`src/rtl/ai_exec_pkg.sv`:
```
// ai_exec_pkg: shared opcodes, FSM encoding and lane-count helper for ai_exec_unit
package ai_exec_pkg;
    localparam logic [2:0] OP_DOT    = 3'd0;
    localparam logic [2:0] OP_MAC    = 3'd1;
    localparam logic [2:0] OP_RELU   = 3'd2;
    localparam logic [2:0] OP_STEP   = 3'd3;
    localparam logic [2:0] OP_CLRACC = 3'd4;
    localparam logic [2:0] OP_LDACC  = 3'd5;
    typedef enum logic [1:0] {S_IDLE, S_EXEC, S_WB} state_t;
    function automatic int lanes(input int xlen, input int elem_w);
        return xlen / elem_w;
    endfunction
endpackage

```
`src/rtl/ai_req_fifo.sv`:
```
// ai_req_fifo: in-order request queue {op, rd, a, b} with full/empty and a decoded mask of queued rds.
module ai_req_fifo #(
    parameter int XLEN  = 32,
    parameter int DEPTH = 4
) (
    input  logic                clk,
    input  logic                reset,
    input  logic                flush,
    input  logic                push,
    input  logic                pop,
    input  logic [8+2*XLEN-1:0] wdata,
    output logic [8+2*XLEN-1:0] rdata,
    output logic                full,
    output logic                empty,
    output logic [31:0]         pend
);
    localparam int AW = $clog2(DEPTH);
    logic [8+2*XLEN-1:0] mem [DEPTH];
    logic [AW:0] wptr, rptr, count;
    logic [AW-1:0] off;
    assign count = wptr - rptr;
    assign full = (wptr ^ rptr) == {1'b1, {AW{1'b0}}};
    assign empty = wptr == rptr;
    assign rdata = mem[rptr[AW-1:0]];
    always_ff @(posedge clk) begin
        if (!reset || flush) begin
            wptr <= '0;
            rptr <= '0;
        end else begin
            if (push && !full) wptr <= wptr + 1'b1;
            if (pop && !empty) rptr <= rptr + 1'b1;
        end
    end
    always_ff @(posedge clk) begin
        if (reset && !flush && push && !full) mem[wptr[AW-1:0]] <= wdata;
    end
    // an entry is live when its distance from the read pointer is below the fill count
    always_comb begin
        pend = '0;
        off = '0;
        for (int i = 0; i < DEPTH; i++) begin
            off = AW'(i) - rptr[AW-1:0];
            if ({1'b0, off} < count) pend[mem[i][2*XLEN +: 5]] = 1'b1;
        end
    end
endmodule

```
`src/rtl/ai_exec_unit.sv`:
```
// ai_exec_unit: queued multi-cycle packed-SIMD AI execute unit with valid/ready writeback.
// Define AI_EXEC_SAT_EN to saturate DOT sums and MAC accumulation instead of wrapping.
module ai_exec_unit
    import ai_exec_pkg::*;
#(
    parameter int XLEN   = 32,
    parameter int ELEM_W = 8,
    parameter int DEPTH  = 4
) (
    input  logic            clk,
    input  logic            reset,
    input  logic            flush,
    input  logic            req_valid,
    output logic            req_ready,
    input  logic [2:0]      req_op,
    input  logic [4:0]      req_rd,
    input  logic [XLEN-1:0] req_a,
    input  logic [XLEN-1:0] req_b,
    output logic            wb_valid,
    input  logic            wb_ready,
    output logic [4:0]      wb_rd,
    output logic [XLEN-1:0] wb_data,
    output logic            wb_err,
    output logic [31:0]     pending_rd,
    output logic            busy
);
    localparam int LANES = lanes(XLEN, ELEM_W);
    localparam int SW = 2 * XLEN;
    localparam int CW = LANES > 1 ? $clog2(LANES) : 1;
`ifdef AI_EXEC_SAT_EN
    localparam bit SAT = 1'b1;
`else
    localparam bit SAT = 1'b0;
`endif
    state_t state, state_n;
    logic full, empty, pop, last;
    logic [8+2*XLEN-1:0] head;
    logic [31:0] fifo_pend;
    logic [2:0] h_op, op_q;
    logic [4:0] h_rd, rd_q;
    logic [XLEN-1:0] h_a, h_b, a_q, b_q, acc, acc_n, res_q, res_n;
    logic err_q;
    logic [CW-1:0] cnt;
    logic signed [ELEM_W-1:0] ea, eb;
    logic signed [SW-1:0] psum, prod, sum_n, mac_sum;

    // sums are kept at 2*XLEN so the saturation check sees the true value
    function automatic logic [XLEN-1:0] fit(input logic signed [SW-1:0] v);
        logic ovf;
        ovf = !(v[SW-1:XLEN-1] == '0 || v[SW-1:XLEN-1] == '1);
        return (SAT && ovf) ? (v[SW-1] ? {1'b1, {(XLEN-1){1'b0}}} : {1'b0, {(XLEN-1){1'b1}}})
                            : v[XLEN-1:0];
    endfunction

    assign req_ready = !full && !flush && reset;
    assign pop = state == S_IDLE && !empty && !flush;
    assign {h_op, h_rd, h_a, h_b} = head;

    ai_req_fifo #(.XLEN(XLEN), .DEPTH(DEPTH)) u_fifo (
        .clk   (clk),
        .reset (reset),
        .flush (flush),
        .push  (req_valid && req_ready),
        .pop   (pop),
        .wdata ({req_op, req_rd, req_a, req_b}),
        .rdata (head),
        .full  (full),
        .empty (empty),
        .pend  (fifo_pend)
    );

    assign ea = a_q[int'(cnt) * ELEM_W +: ELEM_W];
    assign eb = b_q[int'(cnt) * ELEM_W +: ELEM_W];
    assign prod = SW'(ea) * SW'(eb);
    assign sum_n = psum + prod;
    assign mac_sum = SW'($signed(acc)) + sum_n;
    assign last = cnt == CW'(LANES - 1);

    always_ff @(posedge clk) begin
        if (!reset) state <= S_IDLE;
        else state <= state_n;
    end

    always_comb begin
        state_n = state;
        unique case (state)
            S_IDLE:  if (pop) state_n = (h_op == OP_DOT || h_op == OP_MAC) ? S_EXEC : S_WB;
            S_EXEC:  if (last) state_n = S_WB;
            S_WB:    if (wb_ready) state_n = S_IDLE;
            default: state_n = S_IDLE;
        endcase
        if (flush) state_n = S_IDLE;
    end

    always_comb begin
        res_n = '0;
        acc_n = acc;
        if (state == S_EXEC) begin
            res_n = op_q == OP_MAC ? fit(mac_sum) : fit(sum_n);
            acc_n = op_q == OP_MAC ? res_n : acc;
        end else begin
            res_n = h_op == OP_RELU  ? (h_a[XLEN-1] ? '0 : h_a) :
                    h_op == OP_STEP  ? XLEN'($signed(h_a) > 0) :
                    h_op == OP_LDACC ? h_a : '0;
            acc_n = h_op == OP_CLRACC ? '0 : h_op == OP_LDACC ? h_a : acc;
        end
    end

    always_ff @(posedge clk) begin
        if (!reset) begin
            op_q <= '0;
            rd_q <= '0;
            a_q <= '0;
            b_q <= '0;
            cnt <= '0;
            psum <= '0;
            acc <= '0;
            res_q <= '0;
            err_q <= 1'b0;
        end else begin
            if (pop) begin
                op_q <= h_op;
                rd_q <= h_rd;
                a_q <= h_a;
                b_q <= h_b;
                cnt <= '0;
                psum <= '0;
            end else if (state == S_EXEC) begin
                cnt <= cnt + 1'b1;
                psum <= sum_n;
            end
            // result and ACC commit only on entry to WB; flush forces IDLE so it never commits
            if (state_n == S_WB && state != S_WB) begin
                res_q <= res_n;
                err_q <= state == S_IDLE && h_op[2:1] == 2'b11;
                acc <= acc_n;
            end
        end
    end

    assign wb_valid = state == S_WB;
    assign wb_rd = wb_valid ? rd_q : '0;
    assign wb_data = wb_valid ? res_q : '0;
    assign wb_err = wb_valid && err_q;
    assign pending_rd = (fifo_pend | (state != S_IDLE ? 32'd1 << rd_q : 32'd0)) & ~32'd1;
    assign busy = !empty || state != S_IDLE;
endmodule

```
`config.mk`:
```
export PLATFORM = asap7
export DESIGN_NAME = ai_exec_unit
export DESIGN_NICKNAME = d
export VERILOG_FILES = /design/src/rtl/ai_exec_pkg.sv /design/src/rtl/ai_req_fifo.sv /design/src/rtl/ai_exec_unit.sv
export SDC_FILE = /design/constraint.sdc
export NUM_CORES = 1
export LEC_CHECK = 0
export BUFFER_PORTS_ARGS = -buffer_cell BUFx2_ASAP7_75t_R
export CORE_ASPECT_RATIO = 1.1
export CORE_MARGIN = 2.5
export CORE_UTILIZATION = 45
export CORNER = BC
export CTS_CLUSTER_SIZE = 14
export DETAILED_ROUTE_END_ITERATION = 7
export MAX_ROUTING_LAYER = M5
export PLACE_DENSITY = 0.73
export SLEW_MARGIN = 20
export SYNTH_ARGS = -nofsm -noshare
export SYNTH_HDL_FRONTEND = slang
export SYNTH_HIERARCHICAL = 1
export SYNTH_MINIMUM_KEEP_SIZE = 0
export SYNTH_SLANG_ARGS = --single-unit
```
`constraint.sdc`:
```
# times in ps, capacitances in fF
create_clock -name clk -period 1274 [get_ports clk]
set_clock_uncertainty 15 [all_clocks]
set_input_delay 127.4 -clock clk [delete_from_list [all_inputs] [get_ports clk]]
set_output_delay 127.4 -clock clk [all_outputs]
set_load 3 [all_outputs]
```
==> results of run 1 <==
[metrics by stage]
step                power (uW)  instances  cell area (um2)
detailed placement         868       4144              484
global placement           867       4144              484
floorplan                  832       3925              487
global route              1380       4197              498
CTS                       1350       4193              498
finish                    1350       4197              498
[area by class of cell]
cell class,count,area [um2]
multi-input cells,2835,310
well taps,318,9.27
inverters,351,15.4
repair buffers,174,13.6
clock buffers,46,12.7
clock inverters,3,0.598
tie cells,1,0.0437
flip-flops and latches,469,137
fillers,5348,575
[layout by cell type (no fill, tap or decap), types with 49 or more instances in the layout]
master and count:
DFFHQNx1 467, AO211x2 52, FAx1 83, AND3x1 121, OA21x2 108, INVx1 348, XOR2x2 49, OR3x1 52
NOR2x1 443, OR2x2 66, BUFx2 153, AO21x2 140, XNOR2x2 142, AO21x1 455, AND2x2 146, NAND2x1 307
OA211x2 282
[per-layer routing]
layer | vias to the layer above | part of all wire (%)
M7 | - | 0
M6 | 0 | 0
M5 | 0 | 2.8
M4 | 248 | 11
M3 | 1722 | 48
M2 | 18400 | 39
M1 | 13200 | -
[worst paths after layout]
path / endpoint / slack (ps) / cells past startpoint
worst max-delay path: res_q[31] / 148 / 30
worst min-delay path: res_q[31] / 30 / 1
worst max register to register: res_q[31] / 148 / 30
worst min register to register: res_q[31] / 30 / 1
[power breakdown]
part / switching, uW / internal (uW) / leakage, uW / total [uW]
sequential: 27.2 / 611 / 0.0679 / 638
clock: 214 / 282 / 0.0130 / 496
combinational: 110 / 105 / 0.267 / 216
total: 352 / 998 / 0.348 / 1350
[registers in the layout (all words and copies together) (netlist names), named ones only]
signal       count
a_q             32
acc             32
b_q             32
cnt              2
err_q            1
op_q             3
psum            32
rd_q             5
res_q           32
state            2
u_fifo/mem     288
u_fifo/rptr      3
u_fifo/wptr      3
==> flow_metrics.env, run 1 <==
export IMPL_syn_area_um2=487
export IMPL_drtAntennaViolNets=0
export IMPL_hpwlAfterDp_um=7710
export IMPL_worstSetupPathType="reg -> reg"
export IMPL_diodes=0
export IMPL_die_w_um=36.4
export IMPL_ctsHoldBuffers=0
export IMPL_rows=127
export IMPL_grtUsagem3_pct=16.9
export IMPL_cts_max_level=2
export IMPL_arrival_ps=1166
export IMPL_cp_common_cell="FAx1"
export IMPL_timing_fmax_mhz=888
export IMPL_die_y_um=39.5
export IMPL_clock_latency_ps=74
export IMPL_cp_num_buf_inv=2
export IMPL_final_core_util_pct=46.4
export IMPL_design_portCount=150
export IMPL_portBuffers=148
export IMPL_max_slew_worst_pin_slew_ps=263
export IMPL_worstReg2RegStart="cnt[1]"
export IMPL_slew_viol_final=0
export IMPL_p_leak_uw=0.348
export IMPL_powerDensity_nw_per_um2=2710
export IMPL_grt_util_m4_pct=2.65
export IMPL_vias=33600
export IMPL_hp_class="reg -> reg"
export IMPL_m3WireLength_um=5080
export IMPL_wl_m2_um=4100
export IMPL_cts_tree="done"
export IMPL_detail_route_wl_per_cell_um=2.52
export IMPL_core_um2=1070
export IMPL_busiest_layer="M2"
export IMPL_finalCritPeriodShare_pct=88.4
export IMPL_grt_pass1_wl_um=16000
export IMPL_dr_pass1_iters=5
export IMPL_status="complete, no violations"
export IMPL_grt_usage_pct=11.0
export IMPL_crit_required_ps=1314
export IMPL_fin_tns_setup_ps=0
export IMPL_gp_congestion=0.670
export IMPL_layout_drive_gt1_share_pct=33.6
export IMPL_netlist_instances=3925
export IMPL_ir_worst_vdd_mv=1.46
export IMPL_route_detailed_drc=0
export IMPL_clk_path_buf_depth=3
export IMPL_m4_length_um=1120
export IMPL_cp_end_kind="register"
export IMPL_avgViaCountPerCell=8.00
export IMPL_hold_start="res_q[31]"
export IMPL_postCtsSetupBuffers=0
export IMPL_setup_ws_ps=148
export IMPL_slew_headroom_pct=17.9
export IMPL_nets=4031
export IMPL_grt_pass1_vias=29400
export IMPL_cts_sinks=469
export IMPL_yosys_warnings=33
export IMPL_postSynthNetCount=4085
export IMPL_cts_root_buf="BUFx8"
export IMPL_hold_ws_ps=30.1
export IMPL_setup_violations=0
export IMPL_rsz0062_at_grt="false"
export IMPL_start_util_pct=45.4
export IMPL_cts_resized_gates=0
export IMPL_clk_pin_slew_worst_paths_ps=10
export IMPL_tritoncts_num_buffers=39
export IMPL_drv_cap=0
export IMPL_cp_top_family="adder cells"
export IMPL_avgSynthCellArea_um2=0.124
export IMPL_cp_startpoint="cnt[1]"
export IMPL_grt_overflow_total=0
export IMPL_drtIter0Drc=925
export IMPL_die_area_um2=1440
export IMPL_cp_max_fo=29
export IMPL_drt_wl_total_um=10600
export IMPL_fin_crit_ps=1126
export IMPL_place_ws_ps=173
export IMPL_cp_slowest_cell="FAx1"
export IMPL_syn2layout_area_growth_pct=2.26
export IMPL_hold_violations=0
export IMPL_slowest_delay_ps=97
export IMPL_grt_util_m2_pct=19.8
export IMPL_grt_start_max_net_pins=139
export IMPL_startpoint_type="register"
Power figures use the tool's default switching activity.
==> run 2, diff against run 1 <==
--- a/config.mk
+++ b/config.mk
@@ -6,7 +6,7 @@
 export NUM_CORES = 1
 export LEC_CHECK = 0
 export BUFFER_PORTS_ARGS = -buffer_cell BUFx2_ASAP7_75t_R
-export CORE_ASPECT_RATIO = 1.1
+export CORE_ASPECT_RATIO = 1.4
 export CORE_MARGIN = 2.5
 export CORE_UTILIZATION = 45
 export CORNER = BC
==> run 2 against run 1 <==
Non-clock buffer count decreased by 4. Global-route usage increased by 0.19 points. Sequential cell count unchanged. First-iteration DRC count increased by 12%. Routed wire length increased by 0.97%. Via count about the same. Clock power about the same. Sequential share of layout area decreased by 0.094 points. Register-to-register slack improved by 17 ps. Cell count increased by 0.93%. Critical path type unchanged. Highest routed layer unchanged.
==> flow_metrics.env, run 2 (synthesis results as in run 1) <==
export IMPL_drtAntennaViolNets=0
export IMPL_portBuffers=148
export IMPL_design_portCount=150
export IMPL_clock_latency_ps=77
export IMPL_fin_tns_setup_ps=0
export IMPL_rsz0062_at_grt="false"
export IMPL_arrival_ps=1150
export IMPL_multi_input_area_um2=310
export IMPL_detail_route_wl_per_cell_um=2.53
export IMPL_hold_ws_ps=30.9
export IMPL_vias=33600
export IMPL_max_slew_worst_pin_slew_ps=274
export IMPL_status="complete, no violations"
export IMPL_syn2layout_area_growth_pct=2.61
export IMPL_avgViaCountPerCell=7.93
export IMPL_ctsHoldBuffers=0
export IMPL_final_core_util_pct=46.7
export IMPL_grt_start_max_net_pins=135
export IMPL_hpwlAfterDp_um=7970
export IMPL_largest_reg_flops=288
export IMPL_cp_startpoint="cnt[1]"
export IMPL_hp_class="reg -> reg"
export IMPL_tritoncts_num_buffers=39
export IMPL_cts_root_buf="BUFx8"
export IMPL_cp_common_cell="FAx1"
export IMPL_layout_commonest_cell="DFFHQNx1"
export IMPL_core_um2=1070
export IMPL_crit_required_ps=1315
export IMPL_grt_pass1_wl_um=16300
export IMPL_place_ws_ps=176
export IMPL_die_y_um=43.9
export IMPL_slowest_delay_ps=97
export IMPL_cp_max_fo=29
export IMPL_m3WireLength_um=5410
export IMPL_finalCritPeriodShare_pct=87.1
export IMPL_fillCellCount=5338
export IMPL_cp_slowest_cell="FAx1"
export IMPL_timing_fmax_mhz=902
export IMPL_slew_headroom_pct=14.4
export IMPL_register_area_um2=137
export IMPL_worstSetupPathType="reg -> reg"
export IMPL_drtIter0Drc=1036
export IMPL_powerDensity_nw_per_um2=2700
export IMPL_fin_crit_ps=1109
export IMPL_setup_violations=0
export IMPL_ir_worst_vdd_mv=1.36
export IMPL_dr_pass1_iters=4
export IMPL_wl_m2_um=3940
export IMPL_route_detailed_drc=0
export IMPL_die_area_um2=1440
export IMPL_cp_end_kind="register"
export IMPL_cts_tree="done"
export IMPL_rows=143
export IMPL_drv_cap=0
export IMPL_grt_pass1_vias=30000
export IMPL_gp_congestion=0.668
export IMPL_setup_ws_ps=165
export IMPL_startpoint_type="register"
export IMPL_p_leak_uw=0.348
export IMPL_diodes=0
export IMPL_grt_overflow_total=0
export IMPL_slew_viol_final=0
export IMPL_cts_sinks=469
export IMPL_layout_drive_gt1_share_pct=33.6
export IMPL_m4_length_um=1090
export IMPL_grt_usage_pct=11.2
export IMPL_worstReg2RegStart="cnt[1]"
export IMPL_nets=4027
export IMPL_cts_max_level=2
export IMPL_hold_start="res_q[30]"
export IMPL_hold_violations=0
export IMPL_drt_wl_total_um=10700
export IMPL_mostFrequentLayoutCells="DFFHQNx1, AO21x1, NOR2x1, INVx1, NAND2x1"
export IMPL_postCtsSetupBuffers=0
export IMPL_die_w_um=32.8
export IMPL_clk_pin_slew_worst_paths_ps=11
export IMPL_cts_resized_gates=0
export IMPL_clk_path_buf_depth=3
export IMPL_start_util_pct=45.5
run 2: layer usage:
layer	up-vias	part of all wire, %	GRT usage [%]
M1	13200	-	-
M2	18500	37	19.3
M3	1718	51	18.3
M4	211	10	2.33
M5	0	2.4	1.41
M6	0	0	-
M7	-	0	-
run 2: report_power, final:
part / internal, uW / switching [uW] / leakage [uW]
registers: 611 / 27.2 / 0.0679
clock network: 279 / 220 / 0.0130
logic: 105 / 110 / 0.267
run 2: cell type report:
cell class | instances | share of cell area (%)
inverter | 351 | 3.08
tie | 1 | 0.00874
clock inverter | 3 | 0.242
tap | 358 | 2.09
timing repair buffer | 170 | 2.75
multi-input combinational | 2835 | 62.0
clock buffer | 49 | 2.50
sequential | 469 | 27.4
run 2: critical path: cells and delay by family, from the launching register on:
family	cells	cell delay, ps
adders and majority gates	8	407
DFF	1	35
buffers and inverters	2	84
and+or+nand+nor	10	261
xor gates and xnor gates	1	34
AOI/OAI and AO/OA	9	240
run 2: worst paths after layout:
kind / to / slack (ps) / cells after the start
worst max-delay path: res_q[31] / 165 / 30
worst max register to register: res_q[31] / 165 / 30
worst min-delay path: res_q[30] / 31 / 1
worst min register to register: res_q[30] / 31 / 1
run 2: stage by stage:
stage               power, uW  instances  area (um2)
floorplan                 832       3925         487
global placement          867       4181         485
detailed placement        868       4181         485
CTS                      1360       4233         499
global route             1380       4236         500
finish                   1350       4236         500
